This design was run with modified .lib files in place of the original ASAP7 PDK's. Gate delays, capacitances and power were changed (see the excerpt below), so these are not the results of the original ASAP7. The PDK's .lef, .gds and wire RC files are unchanged.

`src/rtl/hazard_ctrl.sv`:
```
`default_nettype none
// ============================================================================
// Module   : hazard_ctrl
// Purpose  : Pipeline hazard controller for the ID/EX stage register and the
//            upstream PC / IF/ID stages.
//            - Detects RAW hazards between the decode sources and the EXE/MEM
//              destinations and raises stall.
//            - Sequences multi-cycle data-memory accesses and raises
//              superStall while a wait is in progress.
//            - Squashes the front end with flush on a taken branch.
//            - Keeps a saturating count of frozen cycles for debug.
// Revision : 1.0 - initial release
// ----------------------------------------------------------------------------
// Build option:
//   FORWARDING_EN  defined   : only load-use hazards against EXE stall.
//                  undefined : any pending EXE or MEM writer stalls.
// ----------------------------------------------------------------------------
// Parameters:
//   MEM_LATENCY  total data-memory access cycles per request (1..255)
//   CNT_W        width of the stall-cycle statistic counter
// ----------------------------------------------------------------------------
// Ports:
//   clk           in   rising-edge clock
//   rst           in   synchronous, active-low reset
//   id_valid      in   decode stage holds a real instruction
//   id_src1       in   decode source register 1
//   id_src2       in   decode source register 2
//   id_src2_used  in   src2 is actually read
//   exe_dest      in   EXE-stage destination register
//   exe_WB_En     in   EXE-stage instruction writes back
//   exe_MEM_R_En  in   EXE-stage instruction is a load
//   mem_dest      in   MEM-stage destination register
//   mem_WB_En     in   MEM-stage instruction writes back
//   mem_req       in   MEM stage starts a data-memory access this cycle
//   branch_taken  in   EXE resolved a taken branch
//   stall         out  hold ID/EX, PC and IF/ID for a data hazard
//   superStall    out  hold the whole front end during a memory wait
//   flush         out  squash IF/ID and ID/EX contents
//   freeze_front  out  stall | superStall (PC and IF/ID enable)
//   mem_busy      out  FSM is in WAIT
//   stall_cycles  out  saturating count of cycles with freeze_front=1
// ============================================================================
module hazard_ctrl #(
   parameter int MEM_LATENCY = 6,
   parameter int CNT_W       = 16
) (
   input  logic             clk,
   input  logic             rst,
   input  logic             id_valid,
   input  logic [4:0]       id_src1,
   input  logic [4:0]       id_src2,
   input  logic             id_src2_used,
   input  logic [4:0]       exe_dest,
   input  logic             exe_WB_En,
   input  logic             exe_MEM_R_En,
   input  logic [4:0]       mem_dest,
   input  logic             mem_WB_En,
   input  logic             mem_req,
   input  logic             branch_taken,
   output logic             stall,
   output logic             superStall,
   output logic             flush,
   output logic             freeze_front,
   output logic             mem_busy,
   output logic [CNT_W-1:0] stall_cycles
);

   // -------------------------------------------------------------------------
   // Constants
   // -------------------------------------------------------------------------
   typedef enum logic [0:0] {
      IDLE = 1'b0,
      WAIT = 1'b1
   } state_t;

   // The request cycle itself is held whenever the access takes more than one
   // cycle; the final access cycle is never held. That leaves MEM_LATENCY-2
   // cycles to be covered by WAIT.
   localparam bit         C_HOLD_REQ  = (MEM_LATENCY > 1);
   localparam bit         C_USE_WAIT  = (MEM_LATENCY > 2);
   localparam logic [7:0] C_WAIT_LOAD = C_USE_WAIT ? 8'(MEM_LATENCY - 2) : 8'd0;

   // -------------------------------------------------------------------------
   // Registers
   // -------------------------------------------------------------------------
   state_t           state_q, state_d;
   logic [7:0]       cnt_q, cnt_d;          // WAIT cycles still to be spent
   logic [CNT_W-1:0] stall_cycles_q, stall_cycles_d;

   // -------------------------------------------------------------------------
   // Combinational wires
   // -------------------------------------------------------------------------
   logic w_src1_live;
   logic w_src2_live;
   logic w_exe_hit;
   logic w_mem_hit;
   logic w_hazard;
   logic w_super_raw;
   logic w_flush_raw;
   logic w_stall_raw;

   // Register 0 is hard-wired, so it never carries a dependency.
   function automatic logic match(input logic [4:0] r, input logic [4:0] d);
      return (r == d) && (d != 5'd0);
   endfunction

   // -------------------------------------------------------------------------
   // RAW hazard detection
   // -------------------------------------------------------------------------
   always_comb begin
      w_src1_live = id_valid;
      w_src2_live = id_valid & id_src2_used;

      w_exe_hit = (w_src1_live & match(id_src1, exe_dest)) |
                  (w_src2_live & match(id_src2, exe_dest));
      w_mem_hit = (w_src1_live & match(id_src1, mem_dest)) |
                  (w_src2_live & match(id_src2, mem_dest));

`ifdef FORWARDING_EN
      // Results from EXE and MEM are forwarded; only a load in EXE cannot
      // supply its data in time for the dependent instruction.
      w_hazard = exe_MEM_R_En & exe_WB_En & w_exe_hit;
`else
      // No bypass network: any writer still in flight must retire first.
      w_hazard = (exe_WB_En & w_exe_hit) | (mem_WB_En & w_mem_hit);
`endif
   end

   // -------------------------------------------------------------------------
   // Memory-wait FSM: next state
   // -------------------------------------------------------------------------
   always_comb begin
      state_d = state_q;
      cnt_d   = cnt_q;

      unique case (state_q)
         IDLE: begin
            if (mem_req && C_USE_WAIT) begin
               state_d = WAIT;
               cnt_d   = C_WAIT_LOAD;
            end
         end
         WAIT: begin
            // mem_req is ignored here; the in-flight access owns the port.
            if (cnt_q <= 8'd1) begin
               state_d = IDLE;
               cnt_d   = 8'd0;
            end else begin
               cnt_d = cnt_q - 8'd1;
            end
         end
         default: begin
            state_d = IDLE;
            cnt_d   = 8'd0;
         end
      endcase
   end

   // -------------------------------------------------------------------------
   // Control outputs. Priority: superStall > flush > stall, so at most one is
   // ever high. A branch seen during a wait stays parked in EXE and its flush
   // fires on the first cycle the wait releases.
   // -------------------------------------------------------------------------
   always_comb begin
      w_super_raw = ((state_q == IDLE) & mem_req & C_HOLD_REQ) |
                    (state_q == WAIT);
      w_flush_raw = branch_taken & ~w_super_raw;
      w_stall_raw = w_hazard & ~w_flush_raw & ~w_super_raw;

      // Everything is held quiet while reset is asserted.
      superStall   = rst & w_super_raw;
      flush        = rst & w_flush_raw;
      stall        = rst & w_stall_raw;
      freeze_front = stall | superStall;
      mem_busy     = rst & (state_q == WAIT);
   end

   // -------------------------------------------------------------------------
   // Stall-cycle statistic (saturating)
   // -------------------------------------------------------------------------
   always_comb begin
      stall_cycles_d = stall_cycles_q;
      if (freeze_front && (stall_cycles_q != {CNT_W{1'b1}})) begin
         stall_cycles_d = stall_cycles_q + {{(CNT_W-1){1'b0}}, 1'b1};
      end
   end

   assign stall_cycles = stall_cycles_q;

   // -------------------------------------------------------------------------
   // State registers
   // -------------------------------------------------------------------------
   always_ff @(posedge clk) begin
      if (!rst) begin
         state_q        <= IDLE;
         cnt_q          <= 8'd0;
         stall_cycles_q <= '0;
      end else begin
         state_q        <= state_d;
         cnt_q          <= cnt_d;
         stall_cycles_q <= stall_cycles_d;
      end
   end

endmodule
`default_nettype wire

```
`config.mk`:
```
export PLATFORM = asap7
export DESIGN_NAME = hazard_ctrl
export DESIGN_NICKNAME = d
export VERILOG_FILES = /design/src/rtl/hazard_ctrl.sv
export SDC_FILE = /design/constraint.sdc
export NUM_CORES = 1
export LEC_CHECK = 0
export BUFFER_PORTS_ARGS = -buffer_cell BUFx2_ASAP7_75t_R
export CORE_ASPECT_RATIO = 0.7
export CORE_MARGIN = 1.5
export CORE_UTILIZATION = 54
export CORNER = WC
export DETAILED_ROUTE_END_ITERATION = 6
export PLACE_DENSITY = 0.91
export SETUP_SLACK_MARGIN = 20.0
export SKIP_CTS_REPAIR_TIMING = 1
export SLEW_MARGIN = 20
export SYNTH_ARGS = -nofsm -noshare
export SYNTH_HDL_FRONTEND = slang
export SYNTH_SLANG_ARGS = --single-unit
export TNS_END_PERCENT = 20
export WC_NLDM_LIB_FILES = /design/modified/asap7sc7p5t_AO_RVT_SS_nldm_211120.lib /design/modified/asap7sc7p5t_INVBUF_RVT_SS_nldm_220122.lib /design/modified/asap7sc7p5t_OA_RVT_SS_nldm_211120.lib /design/modified/asap7sc7p5t_SIMPLE_RVT_SS_nldm_211120.lib /design/modified/asap7sc7p5t_SEQ_RVT_SS_nldm_220123.lib
```
`constraint.sdc`:
```
# times in ps, capacitances in fF
create_clock -name clk -period 800 [get_ports clk]
set_clock_uncertainty 15 [all_clocks]
set_input_delay 40 -clock clk [delete_from_list [all_inputs] [get_ports clk]]
set_output_delay 40 -clock clk [all_outputs]
set_load 1 [all_outputs]
```
`asap7_excerpts/config.mk`:
```
# From asap7/config.mk (excerpt)
# The design's config.mk overrides what is set with ?=.
export DONT_USE_CELLS          = *x1p*_ASAP7* *xp*_ASAP7*
export DONT_USE_CELLS          += SDF* ICG*
export MIN_ROUTING_LAYER       ?= M2
export MIN_CLK_ROUTING_LAYER   ?= M4
export MAX_ROUTING_LAYER       ?= M7
```
`asap7_excerpts/tech.lef`:
```
# From asap7/lef/asap7_tech_1x_201209.lef (excerpt)
LAYER M2
  TYPE ROUTING ;
  DIRECTION HORIZONTAL ;
  WIDTH 0.018 ;
  PITCH 0.045 0.036 ;
END M2
LAYER M3
  TYPE ROUTING ;
  DIRECTION VERTICAL ;
  PITCH 0.036 ;
  WIDTH 0.018 ;
END M3
LAYER M4
  TYPE ROUTING ;
  DIRECTION HORIZONTAL ;
  PITCH 0.048 ;
  WIDTH 0.024 ;
END M4
LAYER M5
  TYPE ROUTING ;
  DIRECTION VERTICAL ;
  PITCH 0.048 ;
  WIDTH 0.024 ;
END M5
LAYER M6
  TYPE ROUTING ;
  DIRECTION HORIZONTAL ;
  PITCH 0.064 ;
  WIDTH 0.032 ;
END M6
LAYER M7
  TYPE ROUTING ;
  DIRECTION VERTICAL ;
  PITCH 0.064 ;
  WIDTH 0.032 ;
  TYPE ROUTING ;
  DIRECTION VERTICAL ;
END M7
# From asap7/lef/asap7sc7p5t_28_R_1x_220121a.lef (excerpt)
SITE asap7sc7p5t
  CLASS CORE ;
  SIZE 0.054 BY 0.270 ;
END asap7sc7p5t
```
`asap7_excerpts/setRC.tcl`:
```
# From asap7/setRC.tcl (excerpt)
# kohm/um and fF/um, for estimates until the routed wires are extracted.
set_layer_rc -layer M2 -resistance 4.62311E-02 -capacitance 1.84542E-01
set_layer_rc -layer M3 -resistance 3.63251E-02 -capacitance 1.53955E-01
set_layer_rc -layer M4 -resistance 2.03083E-02 -capacitance 1.89434E-01
set_layer_rc -layer M5 -resistance 1.93005E-02 -capacitance 1.71593E-01
set_layer_rc -layer M6 -resistance 1.18619E-02 -capacitance 1.76146E-01
set_layer_rc -layer M7 -resistance 1.25311E-02 -capacitance 1.47030E-01
set_wire_rc -signal -resistance 3.23151E-02 -capacitance 1.73323E-01
set_wire_rc -clock -resistance 5.13971E-02 -capacitance 1.44549E-01
```
`asap7_excerpts/modified/cells.lib`:
```
/* Modified .lib (not the original ASAP7 values) */
/* An excerpt, not the whole library; the values are the modified ones that the flow read. It holds,
   for a selection of cell families, the type with the most instances after synthesis of the first
   run. It also covers part of the worst setup path after layout of the first run. Delay tables are
   given for some arcs of that path, cut to the rows and columns near its slews and loads. Of an
   arc's conditions, only those that set its delay on the path are kept. Further tables are
   examples, with their first few index points only. All files have the units and conditions of the
   first. Other cells, attributes and tables are omitted. */
/* /design/modified/asap7sc7p5t_AO_RVT_SS_nldm_211120.lib (modified) */
library (asap7sc7p5t_AO_RVT_SS_nldm_211120) {
  delay_model : table_lookup;
  capacitive_load_unit (1,ff);
  leakage_power_unit : "1pW";
  time_unit : "1ps";
  voltage_unit : "1V";
  nom_voltage : 0.63;
  lu_table_template (delay_template_7x7_x1) {
    variable_1 : input_net_transition;
    variable_2 : total_output_net_capacitance;
  }
  power_lut_template (power_template_7x7_x1) {
    variable_1 : input_transition_time;
    variable_2 : total_output_net_capacitance;
  }
  cell (AO21x1_ASAP7_75t_R) {
    area : 0.08748;
    leakage_power () {
      value : 2648.65;
    }
    pin (Y) {
      direction : output;
      function : "(A1 * A2) + (B)";
      internal_power () {
        related_pin : "B";
        when : "(!A1 * !A2)";
        rise_power (power_template_7x7_x1) {
          index_1 ("5, 10");
          index_2 ("0.72, 1.44");
          values ( \
            "0.123851, 0.127914", \
            "0.120264, 0.124484" \
          );
        }
      }
    }
    pin (A1) {
      direction : input;
      capacitance : 0.540231;
      rise_capacitance : 0.540231;
      fall_capacitance : 0.532413;
    }
    pin (A2) {
      direction : input;
      capacitance : 0.554665;
      rise_capacitance : 0.554415;
      fall_capacitance : 0.554665;
    }
    pin (B) {
      direction : input;
      capacitance : 0.555598;
      rise_capacitance : 0.551608;
      fall_capacitance : 0.555598;
    }
  }
  cell (AOI221x1_ASAP7_75t_R) {
    area : 0.20412;
    pin (Y) {
      direction : output;
      function : "(!A1 * !B1 * !C) + (!A1 * !B2 * !C) + (!A2 * !B1 * !C) + (!A2 * !B2 * !C)";
      timing () {
        related_pin : "A2";
        timing_sense : negative_unate;
        timing_type : combinational;
        when : "(A1 * !B1 * !B2 * !C)";
        cell_fall (delay_template_7x7_x1) {
          index_1 ("40, 80");
          index_2 ("2.88, 5.76");
          values ( \
            "53.3371, 80.2928", \
            "64.6597, 91.7549" \
          );
        }
      }
    }
    pin (A1) {
      direction : input;
      capacitance : 0.861927;
      rise_capacitance : 0.84927;
      fall_capacitance : 0.861927;
    }
    pin (A2) {
      direction : input;
      capacitance : 0.814514;
      rise_capacitance : 0.810416;
      fall_capacitance : 0.814514;
    }
    pin (B1) {
      direction : input;
      capacitance : 0.863241;
      rise_capacitance : 0.854518;
      fall_capacitance : 0.863241;
    }
    pin (B2) {
      direction : input;
      capacitance : 0.821345;
      rise_capacitance : 0.818286;
      fall_capacitance : 0.821345;
    }
    pin (C) {
      direction : input;
      capacitance : 0.857452;
      rise_capacitance : 0.857452;
      fall_capacitance : 0.855673;
    }
  }
}
/* /design/modified/asap7sc7p5t_INVBUF_RVT_SS_nldm_220122.lib (modified) */
library (asap7sc7p5t_INVBUF_RVT_SS_nldm_211120) {
  lu_table_template (delay_template_7x7_x1) {
    variable_1 : input_net_transition;
    variable_2 : total_output_net_capacitance;
  }
  cell (BUFx2_ASAP7_75t_R) {
    area : 0.0729;
    pin (Y) {
      direction : output;
      function : "A";
      timing () {
        related_pin : "A";
        timing_sense : positive_unate;
        timing_type : combinational;
        cell_rise (delay_template_7x7_x1) {
          index_1 ("40, 80, 160");
          index_2 ("1.44, 2.88, 5.76");
          values ( \
            "42.2073, 48.2953, 59.4256", \
            "53.9275, 60.187, 71.4631", \
            "70.0704, 76.7128, 88.0747" \
          );
        }
      }
    }
    pin (A) {
      direction : input;
      capacitance : 0.633125;
      rise_capacitance : 0.633125;
      fall_capacitance : 0.632969;
    }
  }
  cell (BUFx6f_ASAP7_75t_R) {
    area : 0.1458;
    leakage_power () {
      value : 10297;
    }
    pin (Y) {
      direction : output;
      function : "A";
    }
    pin (A) {
      direction : input;
      capacitance : 1.39905;
      rise_capacitance : 1.39905;
      fall_capacitance : 1.39752;
    }
  }
  cell (INVx1_ASAP7_75t_R) {
    area : 0.04374;
    leakage_power () {
      value : 1081.95;
    }
    pin (Y) {
      direction : output;
      function : "!A";
    }
    pin (A) {
      direction : input;
      capacitance : 0.711882;
      rise_capacitance : 0.711882;
      fall_capacitance : 0.711078;
    }
  }
  cell (INVx4_ASAP7_75t_R) {
    area : 0.08748;
    pin (Y) {
      direction : output;
      function : "!A";
      timing () {
        related_pin : "A";
        timing_sense : negative_unate;
        timing_type : combinational;
        cell_rise (delay_template_7x7_x1) {
          index_1 ("80, 160, 320");
          index_2 ("11.52, 23.04, 46.08");
          values ( \
            "75.3245, 107.277, 163.686", \
            "101.291, 146.13, 210.667", \
            "135.349, 196.755, 286.392" \
          );
        }
      }
    }
    pin (A) {
      direction : input;
      capacitance : 2.67026;
      rise_capacitance : 2.67026;
      fall_capacitance : 2.66791;
    }
  }
}
/* /design/modified/asap7sc7p5t_OA_RVT_SS_nldm_211120.lib (modified) */
library (asap7sc7p5t_OA_RVT_SS_nldm_211120) {
  lu_table_template (delay_template_7x7_x1) {
    variable_1 : input_net_transition;
    variable_2 : total_output_net_capacitance;
  }
  cell (OA211x2_ASAP7_75t_R) {
    area : 0.11664;
    leakage_power () {
      value : 4399.65;
    }
    pin (Y) {
      direction : output;
      function : "(A1 * B * C) + (A2 * B * C)";
      timing () {
        related_pin : "A1";
        timing_sense : positive_unate;
        timing_type : combinational;
        cell_rise (delay_template_7x7_x1) {
          index_1 ("5, 10");
          index_2 ("1.44, 2.88");
          values ( \
            "39.3473, 46.1327", \
            "40.7903, 47.5591" \
          );
        }
      }
    }
    pin (A1) {
      direction : input;
      capacitance : 0.556597;
      rise_capacitance : 0.553566;
      fall_capacitance : 0.556597;
    }
    pin (A2) {
      direction : input;
      capacitance : 0.592126;
      rise_capacitance : 0.592126;
      fall_capacitance : 0.591572;
    }
    pin (B) {
      direction : input;
      capacitance : 0.448879;
      rise_capacitance : 0.448879;
      fall_capacitance : 0.44272;
    }
    pin (C) {
      direction : input;
      capacitance : 0.461442;
      rise_capacitance : 0.461442;
      fall_capacitance : 0.452971;
    }
  }
}
/* /design/modified/asap7sc7p5t_SIMPLE_RVT_SS_nldm_211120.lib (modified) */
library (asap7sc7p5t_SIMPLE_RVT_SS_nldm_211120) {
  lu_table_template (delay_template_7x7_x1) {
    variable_1 : input_net_transition;
    variable_2 : total_output_net_capacitance;
  }
  power_lut_template (power_template_7x7_x1) {
    variable_1 : input_transition_time;
    variable_2 : total_output_net_capacitance;
  }
  cell (AND2x2_ASAP7_75t_R) {
    area : 0.08748;
    leakage_power () {
      value : 2100.37;
    }
    pin (Y) {
      direction : output;
      function : "(A * B)";
    }
    pin (A) {
      direction : input;
      capacitance : 0.478821;
      rise_capacitance : 0.478821;
      fall_capacitance : 0.467755;
    }
    pin (B) {
      direction : input;
      capacitance : 0.524715;
      rise_capacitance : 0.52418;
      fall_capacitance : 0.524715;
    }
  }
  cell (AND3x4_ASAP7_75t_R) {
    area : 0.20412;
    pin (Y) {
      direction : output;
      function : "(A * B * C)";
      timing () {
        related_pin : "A";
        timing_sense : positive_unate;
        timing_type : combinational;
        cell_rise (delay_template_7x7_x1) {
          index_1 ("160, 320");
          index_2 ("2.88, 5.76");
          values ( \
            "86.7547, 95.0582", \
            "108.317, 117.397" \
          );
        }
      }
    }
    pin (A) {
      direction : input;
      capacitance : 0.994727;
      rise_capacitance : 0.994228;
      fall_capacitance : 0.994727;
    }
    pin (B) {
      direction : input;
      capacitance : 0.949775;
      rise_capacitance : 0.949775;
      fall_capacitance : 0.914578;
    }
    pin (C) {
      direction : input;
      capacitance : 0.983866;
      rise_capacitance : 0.983866;
      fall_capacitance : 0.946461;
    }
  }
  cell (AND5x1_ASAP7_75t_R) {
    area : 0.11664;
    pin (Y) {
      direction : output;
      function : "(A * B * C * D * E)";
      timing () {
        related_pin : "D";
        timing_sense : positive_unate;
        timing_type : combinational;
        cell_rise (delay_template_7x7_x1) {
          index_1 ("20, 40");
          index_2 ("5.76, 11.52, 23.04");
          values ( \
            "116.041, 162.5, 253.424", \
            "120.486, 166.954, 257.895" \
          );
        }
      }
    }
    pin (A) {
      direction : input;
      capacitance : 0.514696;
      rise_capacitance : 0.512826;
      fall_capacitance : 0.514696;
    }
    pin (B) {
      direction : input;
      capacitance : 0.463402;
      rise_capacitance : 0.463402;
      fall_capacitance : 0.453281;
    }
    pin (C) {
      direction : input;
      capacitance : 0.461985;
      rise_capacitance : 0.461985;
      fall_capacitance : 0.450058;
    }
    pin (D) {
      direction : input;
      capacitance : 0.461677;
      rise_capacitance : 0.461677;
      fall_capacitance : 0.450413;
    }
    pin (E) {
      direction : input;
      capacitance : 0.502359;
      rise_capacitance : 0.502359;
      fall_capacitance : 0.48864;
    }
  }
  cell (NAND2x1_ASAP7_75t_R) {
    area : 0.08748;
    leakage_power () {
      value : 1458.46;
    }
    pin (Y) {
      direction : output;
      function : "(!A) + (!B)";
      timing () {
        related_pin : "A";
        timing_sense : negative_unate;
        timing_type : combinational;
        cell_rise (delay_template_7x7_x1) {
          index_1 ("5, 10, 20");
          index_2 ("0.72, 1.44, 2.88");
          values ( \
            "12.6808, 16.7017, 24.5741", \
            "14.0737, 18.1291, 26.0342", \
            "17.0706, 21.1015, 29.0068" \
          );
        }
      }
    }
    pin (A) {
      direction : input;
      capacitance : 1.26711;
      rise_capacitance : 1.26711;
      fall_capacitance : 1.22262;
    }
    pin (B) {
      direction : input;
      capacitance : 1.26649;
      rise_capacitance : 1.26636;
      fall_capacitance : 1.26649;
    }
  }
  cell (NOR2x1_ASAP7_75t_R) {
    area : 0.08748;
    leakage_power () {
      value : 2339.88;
    }
    pin (Y) {
      direction : output;
      function : "(!A * !B)";
      timing () {
        related_pin : "A";
        timing_sense : negative_unate;
        timing_type : combinational;
        cell_rise (delay_template_7x7_x1) {
          index_1 ("5, 10, 20");
          index_2 ("0.72, 1.44, 2.88");
          values ( \
            "14.6419, 19.5245, 29.1832", \
            "16.3556, 21.2745, 30.9728", \
            "19.3223, 24.2779, 34.0352" \
          );
        }
      }
    }
    pin (A) {
      direction : input;
      capacitance : 1.26928;
      rise_capacitance : 1.23267;
      fall_capacitance : 1.26928;
    }
    pin (B) {
      direction : input;
      capacitance : 1.29013;
      rise_capacitance : 1.29013;
      fall_capacitance : 1.28781;
    }
  }
  cell (OR4x1_ASAP7_75t_R) {
    area : 0.10206;
    leakage_power () {
      value : 1125.92;
    }
    pin (Y) {
      direction : output;
      function : "(A) + (B) + (C) + (D)";
      timing () {
        related_pin : "A";
        timing_sense : positive_unate;
        timing_type : combinational;
        cell_rise (delay_template_7x7_x1) {
          index_1 ("5, 10, 20");
          index_2 ("0.72, 1.44, 2.88");
          values ( \
            "21.0732, 26.4076, 36.6273", \
            "23.1217, 28.4572, 38.7325", \
            "26.9869, 32.3334, 42.4899" \
          );
        }
      }
    }
    pin (A) {
      direction : input;
      capacitance : 0.659246;
      rise_capacitance : 0.659246;
      fall_capacitance : 0.655892;
    }
    pin (B) {
      direction : input;
      capacitance : 0.606757;
      rise_capacitance : 0.599142;
      fall_capacitance : 0.606757;
    }
    pin (C) {
      direction : input;
      capacitance : 0.601965;
      rise_capacitance : 0.592557;
      fall_capacitance : 0.601965;
    }
    pin (D) {
      direction : input;
      capacitance : 0.624686;
      rise_capacitance : 0.613196;
      fall_capacitance : 0.624686;
    }
  }
  cell (XNOR2x2_ASAP7_75t_R) {
    area : 0.16038;
    leakage_power () {
      value : 3345.56;
    }
    pin (Y) {
      direction : output;
      function : "(A * B) + (!A * !B)";
      timing () {
        related_pin : "A";
        timing_sense : positive_unate;
        timing_type : combinational;
        when : "B";
        cell_rise (delay_template_7x7_x1) {
          index_1 ("5, 10, 20");
          index_2 ("1.44, 2.88, 5.76");
          values ( \
            "29.0033, 34.3559, 43.6042", \
            "30.207, 35.5614, 44.8106", \
            "32.5793, 37.9239, 47.176" \
          );
        }
      }
      internal_power () {
        related_pin : "B";
        when : "!A";
        rise_power (power_template_7x7_x1) {
          index_1 ("5, 10");
          index_2 ("1.44, 2.88, 5.76");
          values ( \
            "0.356769, 0.36186, 0.366787", \
            "0.353505, 0.358488, 0.363434" \
          );
        }
      }
    }
    pin (A) {
      direction : input;
      capacitance : 0.956322;
      rise_capacitance : 0.95546;
      fall_capacitance : 0.956322;
    }
    pin (B) {
      direction : input;
      capacitance : 0.910318;
      rise_capacitance : 0.910318;
      fall_capacitance : 0.820067;
    }
  }
}
/* /design/modified/asap7sc7p5t_SEQ_RVT_SS_nldm_220123.lib (modified) */
library (asap7sc7p5t_SEQ_RVT_SS_nldm_220123) {
  lu_table_template (delay_template_7x7) {
    variable_1 : input_net_transition;
    variable_2 : total_output_net_capacitance;
  }
  power_lut_template (passive_power_template_7x1) {
    variable_1 : input_transition_time;
  }
  cell (DFFHQNx1_ASAP7_75t_R) {
    area : 0.2916;
    leakage_power () {
      value : 6139.07;
    }
    pin (QN) {
      direction : output;
      function : "IQN";
      timing () {
        related_pin : "CLK";
        timing_sense : non_unate;
        timing_type : rising_edge;
        cell_rise (delay_template_7x7) {
          index_1 ("40, 80, 160");
          index_2 ("5.76, 11.52");
          values ( \
            "144.473, 189.312", \
            "156.704, 201.532", \
            "174.062, 218.905" \
          );
        }
      }
    }
    pin (CLK) {
      direction : input;
      capacitance : 0.674423;
      rise_capacitance : 0.674316;
      fall_capacitance : 0.674423;
      internal_power () {
        when : "(!D * !QN)";
        fall_power (passive_power_template_7x1) {
          index_1 ("5, 10, 20");
          values ( \
            "0.47838, 0.476151, 0.471808" \
          );
        }
      }
    }
    pin (D) {
      direction : input;
      capacitance : 0.792336;
      rise_capacitance : 0.792336;
      fall_capacitance : 0.783172;
    }
    ff (IQN,IQNN) {
      clocked_on : "CLK";
      next_state : "!D";
    }
  }
}
```
Results with the modified .lib:
======== Word-level counts from Yosys, hierarchy flattened ========
Cells that the tools add are included.
storage, ports and cells
  latch bits .............................. 0
  output and inout bits ................... 21
  register bits ........................... 25
  memories kept ........................... 0
  memory bits (read-only) ................. 0
  logic and storage cells ................. 48
  RAM bits ................................ 0
  bits of input ports ..................... 29
cells by class
  $add $sub $neg .......................... 2
  equal/unequal tests ..................... 6
  $mul .................................... 0
  $lt $le $gt $ge ......................... 1
  bitwise gates (word level) .............. 23
  div/mod/pow operators ................... 0
  mux-type cells .......................... 6
  reductions and logical operators ........ 7
  shift operators ......................... 0
operators by type and width
  cell                   number
  $eq 5x5->1             4
  $add 16x1->16 const B  1
  $mux 8                 2
  $ne 16x16->1 const B   1
  $pmux 8 s2             1
  $and 1x1->1            15
  $reduce_bool 5->1      2
  $le 8x1->1 const B     1
  $sub 8x1->8 const B    1
  $logic_and 1x1->1      5
  $or 1x1->1             5
  $not 1->1              3
  $mux 1                 2
  $ne 2x2->1 const B     1
  $pmux 1 s2             1

======== Longest topological paths before layout ========
Gate-level depths: netlist of the first run.
  word-level depth ........................ 11
  mapped depth ............................ 8
  mapped depth without buffers ............ 7

======== Worst setup path before layout of the first run ========
Ideal clock, no wire load.
  kind .................................... reg-to-reg
  start point ............................. reg state_q
  end point ............................... reg stall_cycles_q[0] (netlist: stall_cycles[0])
  library setup time ...................... 35.4 ps
  setup slack ............................. 187.0 ps
  cell stages (with the launch flop) ...... 9
  buffers on the path ..................... 2
  arrival ................................. 562.6 ps
  period minus slack after synthesis ...... 613.0 ps
  required time ........................... 749.6 ps
  cell sequence ........................... DFFHQNx1 BUFx6f AND3x4 AND5x1 AOI221x1 INVx4 BUFx6f AO21x1 AND3x2
between the ends
  cells in the longest elaborated chain, start to end .. 11
RTL lines
  what                       line      RTL
  start: declaration         86        state_t state_q, state_d;
  start signal: assignment   199       state_q <= state_d;
  $not 1->1                  -
  $and 1x1->1                165       w_super_raw = ((state_q == IDLE) & mem_req & C_HOLD_REQ) |
  $or 1x1->1 (*)             165
  $not 1->1                  167, 168
  $and 1x1->1                167       w_flush_raw = branch_taken & ~w_super_raw;
  $not 1->1                  168       w_stall_raw = w_hazard & ~w_flush_raw & ~w_super_raw;
  $and 1x1->1 (2 in series)  168
  $and 1x1->1                173       stall = rst & w_stall_raw;
  $or 1x1->1 (*)             174       freeze_front = stall | superStall;
  $logic_and 1x1->1 (*)      183       if (freeze_front && (stall_cycles_q != {CNT_W{1'b1}})) begin
  end signal: assignment     201       stall_cycles_q <= stall_cycles_d;
  end: declaration           88        logic [CNT_W-1:0] stall_cycles_q, stall_cycles_d;
Mark *: on every way between the ends. The rest lies on a longest branch, timed or not.
A chain may end at the register's enable or synchronous reset.

======== Worst setup path after layout of the first run ========
  start point ............................. reg state_q
  end point ............................... out freeze_front
between the ends
  cells in the longest elaborated chain, start to end .. 10
RTL lines
  what                       line      RTL
  $not 1->1                  -
  $and 1x1->1                165
  $or 1x1->1 (*)             165
  $not 1->1                  167, 168
  $and 1x1->1                167
  $not 1->1                  168
  $and 1x1->1 (2 in series)  168
  $and 1x1->1                173
  $or 1x1->1 (*)             174
  end: declaration           63        output logic freeze_front,
Marks and branches as above.

======== Cells and area after synthesis of the first run, for the excerpt's cell types ========
instances and area
  library cell                   number  total area (um^2)
  INVx1                          27      1.181
  DFFHQNx1                       25      7.290
  XNOR2x2                        21      3.368
  AO21x1                         19      1.662
  AND2x2                         12      1.050
  NAND2x1                        11      0.962
  OA211x2                        7       0.816
  OR4x1                          5       0.510
  NOR2x1                         5       0.437
  AND5x1                         4       0.467
  BUFx6f                         3       0.437
  BUFx2                          2       0.146
  AND3x4                         1       0.204
  AOI221x1                       1       0.204
  INVx4                          1       0.087
  types not in the excerpt (15)  53      5.672
  total                          197     24.494

======== Cell delays on the worst setup path of the routed design of the first run ========
Loads are pin plus wire capacitance. Wire resistance can move a delay away from a plain table lookup.
start of the path
  kind .................................... reg-to-output
  clock arrival at the launching flip-flop .. 100.4 ps
arcs
  library cell  pins       edge in and out  wire delay to the input (ps)  input slew (ps)  load capacitance (fF)  arc delay (ps)
  DFFHQNx1      CLK to QN  rise to rise     0.0                           102.8            8.41                   181.8
  AND3x4        A to Y     rise to rise     1.0                           163.1            4.47                   91.6
  AND5x1        D to Y     rise to rise     0.7                           39.7             1.48                   85.9
  AOI221x1      A2 to Y    rise to fall     0.2                           43.2             3.67                   61.4
  INVx4         A to Y     fall to rise     0.4                           94.5             18.31                  99.0
  BUFx2         A to Y     rise to rise     3.0                           137.1            1.21                   64.4
at the end point
  arrival ................................. 689.7 ps
  required time ........................... 745.0 ps
  setup slack ............................. 55.3 ps

Results with the modified .lib:
==> flow_summary.yaml, run 1 <==
global_routing:
  grt_start_max_net_pins: 21
  grt_pass1_vias: 1791
  grt_pass1_wl_um: 809
  gr-usage-m2_pct: 13.9
  use_m3_pct: 11.6
  grt-busiest-layer: "M2"
  grt_use_total_pct: 6.33
  m4_usage_pct: 3.77
  grt_overflow: 0
worst_setup_path:
  cp_cell_sequence: "AND3x4 -> AND5x1 -> AOI221x1 -> INVx4 -> BUFx2"
  rr_startpoint: "state_q"
  arrival_ps: 690
  crit_buf_inv: 2
  critPathMaxFanout: 20
  crit_required_ps: 745
  startpoint_type: "register"
  slowest_stage: "DFFHQNx1"
  r2r_cells: 6
  slowest_delay_ps: 182
  critical_path_depth: 5
  end_kind: "primary output"
  critPathLaunch: "state_q"
  critPathKind: "reg -> out"
  r2r_slack_ps: 137
  crit_family: "flip-flops"
die:
  start_util_pct: 56.8
  fp.dieW_um: 11.0
  io_pins: 50
  fp.coreArea_um2: 43.2
  die_area_um2: 95.4
  fp.dieH_um: 8.63
  rows: 20
sta:
  relSlewSlack_pct: 49.0
  rsz0062_at_grt: "no"
  setup_tns_ps: 0
  layout_min_cycle_time_ps: 745
  tightest_slew_ps: 163
  clock.fmax_mhz: 1340
  finalCritPeriodShare_pct: 93.1
  final_hold_viol_count: 0
  final_max_slew_viol_count: 0
  finalSetupViolations: 0
final_layout:
  final_cell_mix: "BUFx2 (53), INVx1 (27), DFFHQNx1 (25)"
  nNetsFinal: 276
  syn_to_final_growth_pct: 18.5
  layout-drive-gt1-share_pct: 46.7
  antenna_cells: 0
  stdcell_count: 286
  fillers: 235
  final_common_cell: "BUFx2"
cts:
  clkLatencyLatePin_ps: 101
  clkSinkCount: 25
  cts_root_buf: "BUFx2"
  cts_buffer_depth: 2
  cts-buffers-inserted: 3
  tritoncts: "done"
  clk_pin_slew_ps: 103
  cts-htree-levels: 1
routing:
  drt_iter0_drc: 28
  drc: 0
  wl_per_cell_um: 1.74
  ant_nets: 0
  first_pass_iters: 3
  vias: 1913
  routed_wl_um: 497
  viasPerCell: 6.69
place:
  gp_congestion: 0.558
  place_inst: 281
  io_buffers: 48
  place_hpwl_um: 419
job:
  cap_violations: 0
yosys:
  syn_nets: 226
  ys_seq_elements: 25
  ys_seq_area_share_pct: 29.8
  yosysTopAreaCell: "DFFHQNx1"
  avgSynthCellArea_um2: 0.124
  synth_cells: 197
  synth_area_um2: 24.5
  synth_top_area_share_pct: 29.8
  synthDistinctLibCells: 30
  ys_warn_count: 1
  synth_area_leaders: "DFFHQNx1 (30%), XNOR2x2 (14%), AO21x1 (6.8%), INVx1 (4.8%), AND2x2 (4.3%)"
power:
  p_leak_uw: 0.558
  peakVddDrop_v: 0.00134
  power.density_mw_per_mm2: 3030
status:
  status: "finished clean"
worst_hold_path:
  worstHoldPathCells: 5
  min_from: "mem_req"
  hp-class: "in -> reg"
-- power breakdown --
| part | switching, uW | leakage, uW | internal [uW] |
|---|---|---|---|
| combinational | 13.2 | 0.425 | 18.1 |
| sequential | 3.77 | 0.126 | 35.1 |
| clock | 12.1 | 0.00677 | 5.08 |
| total | 29.1 | 0.558 | 58.2 |
-- final cells by class --
class / count / area [um2] / share of cell area [%]
sequential: 25 / 7.29 / 25.1
inverter: 29 / 1.33 / 4.57
clock buffer: 3 / 0.219 / 0.754
multi-input combinational: 138 / 15.3 / 52.7
timing repair buffer: 50 / 3.65 / 12.6
tap: 40 / 1.17 / 4.02
clock inverter: 1 / 0.0729 / 0.251
-- cells by family after synthesis --
group	synth area share (%)
compound gates	20.9
xor+xnor	13.8
simple gates	27.8
buf+inv	7.80
flops	29.8
-- per-layer routing --
layer | wire length (um) | share of wire (%) | up-vias
M1 | - | - | 780
M2 | 187 | 38 | 985
M3 | 219 | 44 | 123
M4 | 69 | 14 | 25
M5 | 20 | 4.0 | 0
M6 | 0 | 0 | 0
M7 | 0 | 0 | -
-- Yosys cell counts --
master     n
OR4x1      5
BUFx6f     3
OR3x1      5
OR2x2      5
AND2x2    12
NOR3x1     1
OR5x1      2
NOR2x1     5
AND3x1     9
AND3x2     5
AND3x4     1
XNOR2x2   21
OA211x2    7
AND5x1     4
INVx4      1
AO32x1     2
INVx1     27
OAI21x1    2
AOI21x1    2
AO21x1    19
AOI221x1   1
INVx2      1
OA21x2     7
AOI211x1   3
NAND2x1   11
AO31x2     1
DFFHQNx1  25
AO22x1     2
AND4x1     6
BUFx2      2
-- worst reg2reg max path, stage by stage, from the launching register on --
cell and delay (ps):
DFFHQNx1 182, AND3x4 93, AND5x1 87, AOI221x1 62, INVx4 99, AO21x1 51
AND3x2 52
-- path summary, 6_finish.rpt --
path	end
worst max-delay path	freeze_front
worst min-delay path	cnt_q[7]
worst max register to register	stall_cycles[1]
worst min register to register	stall_cycles[15]
-- through the flow --
step           worst slack (ps)  util [%]  cell area (um2)  hold slack [ps]  total power [uW]
2_1_floorplan               187         -             24.5             84.5              66.7
3_3_place_gp                163      66.4             28.6             88.3              71.2
6_report                   55.3      67.2             29.0             1.70              87.9
4_1_cts                    54.3      67.1             28.9            -18.5              87.8
3_5_place_dp                160      66.4             28.6             89.2              71.7
5_1_grt                    34.7      67.2             29.0             1.20              90.4
-- state kept, by name, indices dropped and copies added (netlist names) --
name / cells
state_q: 1
stall_cycles: 16
cnt_q: 8
Power figures use the tool's default switching activity.
==> run 2, diff against run 1 <==
- ABC_AREA: not set -> 1
- CORE_UTILIZATION: 54 -> 55
- MAX_ROUTING_LAYER: not set -> M5
- PLACE_DENSITY: 0.91 -> 0.9
Results with the modified .lib:
==> flow_summary.yaml, run 2 <==
worst_hold_path:
  hp-class: "in -> reg"
  worstHoldPathCells: 5
  min_to: "cnt_q[0]"
  min_from: "mem_req"
place:
  place_area_um2: 35.1
  place_hpwl_um: 466
  gp_congestion: 0.562
  io_buffers: 48
final_layout:
  utilization_pct: 68.7
  syn_to_final_growth_pct: 18.6
  nNetsFinal: 323
  final_cell_mix: "BUFx2 (60), NAND2x1 (30), XOR2x2 (25), DFFHQNx1 (25), NAND3x1 (23)"
  layout-drive-gt1-share_pct: 44.7
  fin_area_um2: 36.1
  fillers: 280
  antenna_cells: 0
  final_common_cell: "BUFx2"
  largest_reg_flops: 16
die:
  start_util_pct: 57.9
  fp.coreArea_um2: 52.6
  rows: 22
  fp.dieH_um: 9.23
  fp.dieW_um: 11.9
  die_area_um2: 110
  io_pins: 50
global_routing:
  gr-usage-m2_pct: 14.6
  m4_usage_pct: 2.64
  grt_use_total_pct: 8.16
  use_m3_pct: 11.0
  grt-busiest-layer: "M2"
  grt_start_max_net_pins: 22
  grt_overflow: 0
  grt_pass1_vias: 2052
  grt_pass1_wl_um: 903
yosys:
  synth_area_um2: 30.5
  synthFlopType: "DFFHQNx1"
  ys_async_sr_fraction_pct: 0
  ys_seq_area_share_pct: 23.9
  syn_nets: 262
  ys_seq_elements: 25
  synthDistinctLibCells: 30
  avgSynthCellArea_um2: 0.131
  synthTopCellsByCount: "NAND2x1 (30), DFFHQNx1 (25), XOR2x2 (25)"
  yosysTopAreaCell: "DFFHQNx1"
  synth_top_area_share_pct: 23.9
  synth_cells: 233
  synth_most_common_cell: "NAND2x1"
  synth_area_leaders: "DFFHQNx1 (24%), XOR2x2 (13%), NAND3x1 (12%), NAND2x1 (8.6%), AOI21x1 (7.7%)"
  ys_warn_count: 1
routing:
  drc: 0
  routed_wl_um: 546
  wl_per_cell_um: 1.62
  first_pass_iters: 2
  drt_iter0_drc: 36
  viasPerCell: 6.24
  vias: 2103
  ant_nets: 0
sta:
  clock.fmax_mhz: 1340
  finalSetupViolations: 0
  setup_tns_ps: 0
  final_max_slew_viol_count: 0
  tightest_slew_ps: 240
  final_hold_viol_count: 0
  layout_min_cycle_time_ps: 746
  relSlewSlack_pct: 24.9
  rsz0062_at_grt: "no"
  finalCritPeriodShare_pct: 93.2
worst_setup_path:
  crit_buf_inv: 3
  crit_required_ps: 745
  critPathMaxFanout: 16
  startpoint_type: "register"
  r2r_cells: 9
  rr_startpoint: "stall_cycles[0]"
  crit_top_cell: "BUFx2"
  end_kind: "primary output"
  slowest_stage: "DFFHQNx1"
  r2r_slack_ps: 145
  slowest_delay_ps: 167
  cp_cell_sequence: "AND3x4 -> INVx3 -> NOR2x2 -> OAI21x1 -> NAND2x2 -> BUFx2 -> BUFx2"
  arrival_ps: 691
  crit_family: "buffers and inverters"
  r2r-end: "stall_cycles[10]"
  critPathKind: "reg -> out"
cts:
  cts_buffer_depth: 2
  clkSinkCount: 25
  clkLatencyLatePin_ps: 103
  cts-buffers-inserted: 3
  cts-htree-levels: 1
  tritoncts: "done"
  cts_root_buf: "BUFx2"
  clk_pin_slew_ps: 107
status:
  status: "finished clean"
power:
  peakVddDrop_v: 0.00120
  power.density_mw_per_mm2: 2130
  p_leak_uw: 0.667
job:
  cap_violations: 0
## run 2: changes by cell type after synthesis, moves of 7 or more
cell     before  now
XOR2x2        0   25
NAND3x1       0   23
AOI21x1       2   20
AO21x1       19    8
NAND2x1      11   30
OA211x2       7    0
NOR2x1        5   12
XNOR2x2      21    8
## run 2: through the flow
step           hold WS [ps]  worst slack [ps]  power, uW  cells
2_1_floorplan          29.2               248       54.3    233
3_3_place_gp           83.7               141       59.2    323
3_5_place_dp           84.5               169       60.0    325
4_1_cts               -45.5              52.0       76.4    329
5_1_grt                3.33              26.4       79.5    337
6_report               7.88              54.1       77.1    337
## run 2: logic make-up after synthesis
kind of cell / Yosys count / synth area share [%]
buffers and inverters: 38 / 7.32
AND/OR/NAND/NOR: 94 / 35.5
XOR/XNOR: 33 / 17.4
AO/OA/AOI/OAI: 43 / 15.9
flip-flops: 25 / 23.9
## run 2: worst reg2reg max path, delay by kind of cell (launching register included)
kind,cells,stage delay (ps)
and+or+nand+nor,7,312
buffers and inverters,1,99
AOI/OAI and AO/OA,1,25
DFF,1,178
## run 2: layout make-up
type,count,area (um2),share of cell area (%)
Multi-Input combinational cell,170,21.0,58.0
Sequential cell,25,7.29,20.2
Timing Repair Buffer,62,4.74,13.1
Inverter,32,1.59,4.40
Tap cell,44,1.28,3.55
Clock buffer,3,0.219,0.605
Clock inverter,1,0.0729,0.202
## run 2: worst max-delay path by stage
stage | start | end | slack [ps] | cells after the start
floorplan | state_q | stall_cycles[10] | 248 | 9
global placement | stall_cycles[0] | stall_cycles[0] | 141 | 10
detailed placement | stall_cycles[0] | stall_cycles[7] | 169 | 9
CTS | state_q | freeze_front | 52 | 7
global route | state_q | freeze_front | 26 | 7
finish | state_q | freeze_front | 54 | 7
## run 2: power by group
group / internal (uW) / total, uW / switching [uW]
logic: 13.0 / 25.8 / 12.2
clock network: 5.07 / 17.3 / 12.2
registers: 32.5 / 34.1 / 1.49
total: 50.5 / 77.1 / 25.9
## run 2: layer usage
layer  routed length, um  up-vias  share of wire [%]
M7                     0        -                  0
M6                     0        0                  0
M5                    35        0                6.4
M4                    47       34                8.6
M3                   234      103                 43
M2                   228     1099                 42
M1                     -      867                  -
==> run 3, diff against run 2 <==
- CORE_MARGIN: 1.5 -> not set
Results with the modified .lib:
==> flow_summary.yaml, run 3 (same netlist as run 2, synthesis figures left out) <==
job:
  cap_violations: 0
final_layout:
  multi_input_area_um2: 21.0
  seqCellArea_um2: 7.29
  final_common_cell: "BUFx2"
  fillers: 286
  largest_reg_flops: 16
  fin_area_um2: 36.0
  syn_to_final_growth_pct: 18.0
  nNetsFinal: 321
  final_cell_mix: "BUFx2 (60), NAND2x1 (30), XOR2x2 (25), DFFHQNx1 (25), NAND3x1 (23)"
  layout-drive-gt1-share_pct: 44.3
  antenna_cells: 0
worst_setup_path:
  arrival_ps: 695
  startpoint_type: "register"
  r2r_cells: 9
  critPathMaxFanout: 10
  end_kind: "primary output"
  critPathKind: "reg -> out"
  r2r_slack_ps: 134
  crit_required_ps: 745
sta:
  relSlewSlack_pct: 49.0
  finalSetupViolations: 0
  clock.fmax_mhz: 1330
  final_hold_viol_count: 0
  tightest_slew_ps: 163
  layout_min_cycle_time_ps: 750
  final_max_slew_viol_count: 0
  setup_tns_ps: 0
  finalCritPeriodShare_pct: 93.8
  rsz0062_at_grt: "no"
cts:
  tritoncts: "done"
  cts_buffer_depth: 2
  clkSinkCount: 25
  cts-htree-levels: 1
  clkLatencyLatePin_ps: 107
  cts_root_buf: "BUFx2"
  clk_pin_slew_ps: 115
  cts-buffers-inserted: 3
worst_hold_path:
  worstHoldPathCells: 4
  hp-class: "in -> reg"
routing:
  vias: 2063
  drt_iter0_drc: 22
  ant_nets: 0
  routed_wl_um: 526
  wl_m4_um: 35
  m3WireLength_um: 235
  wl_per_cell_um: 1.57
  first_pass_iters: 4
  drc: 0
  routedLengthm2_um: 230
  viasPerCell: 6.16
global_routing:
  grt_overflow: 0
  grt_pass1_vias: 2024
  grt_use_total_pct: 9.75
  grt_start_max_net_pins: 22
  grt_pass1_wl_um: 884
status:
  status: "finished clean"
power:
  p_leak_uw: 0.662
  p_seq_share_pct: 43.7
  peakVddDrop_v: 0.00131
  p_int_uw: 50.8
  power_switching_uw: 26.7
  clkPwrFrac_pct: 23.9
  power.density_mw_per_mm2: 2170
  combPwrFrac_pct: 32.4
  swShare_pct: 34.2
die:
  start_util_pct: 57.9
  io_pins: 50
  die_area_um2: 89.6
  fp.coreArea_um2: 52.6
  fp.dieW_um: 10.9
  rows: 22
  fp.dieH_um: 8.23
place:
  gp_congestion: 0.575
  place_area_um2: 34.9
  io_buffers: 48
  place_hpwl_um: 439
==> run 3: power by group through the flow <==
stage | logic [uW] | clock network (uW) | registers (uW)
floorplan | 19.5 | 0 | 34.8
global placement | 24.0 | 0 | 35.2
detailed placement | 24.3 | 0 | 35.2
CTS | 24.4 | 18.8 | 34.2
global route | 26.4 | 19.6 | 34.4
finish | 25.3 | 18.6 | 34.2
==> run 3: area by class of cell <==
cell class / instances / share of cell area (%)
sequential: 25 / 20.3
inverter: 32 / 4.42
timing repair buffer: 60 / 12.6
clock inverter: 1 / 0.284
clock buffer: 3 / 0.608
tap: 44 / 3.57
multi-input combinational: 170 / 58.2
==> run 3: routing by layer <==
| metal | up-vias | GRT usage, % | share of wire (%) |
|---|---|---|---|
| M1 | 863 | - | - |
| M2 | 1078 | 18.3 | 44 |
| M3 | 96 | 13.7 | 45 |
| M4 | 26 | 2.25 | 6.7 |
| M5 | 0 | 2.35 | 4.8 |
| M6 | 0 | - | 0 |
| M7 | - | - | 0 |
==> run 3: worst max-delay path, cell delays in order (launching register included) <==
cell and delay (ps):
DFFHQNx1 171, AND3x4 81, INVx3 35, NOR2x2 22, OAI21x1 37, NAND2x2 56, BUFx2 112, BUFx2 67
==> run 3: stage by stage <==
step | worst slack (ps) | utilization [%] | power [uW] | std cells | hold WS [ps]
after CTS | 50.3 | 67.0 | 77.4 | 327 | -52.9
after global placement | 167 | 66.4 | 59.2 | 323 | 83.0
after floorplan | 248 | - | 54.3 | 233 | 29.2
after detailed placement | 155 | 66.4 | 59.5 | 323 | 85.1
after global routing | 24.7 | 68.4 | 80.4 | 335 | 10.5
final | 49.7 | 68.4 | 78.1 | 335 | 13.8
==> run 3: worst paths after layout <==
| kind | from | end |
|---|---|---|
| worst min-delay path | rst | cnt_q[2] |
| worst max register to register | state_q | stall_cycles[7] |
| worst max-delay path | state_q | freeze_front |
| worst min register to register | cnt_q[4] | cnt_q[4] |
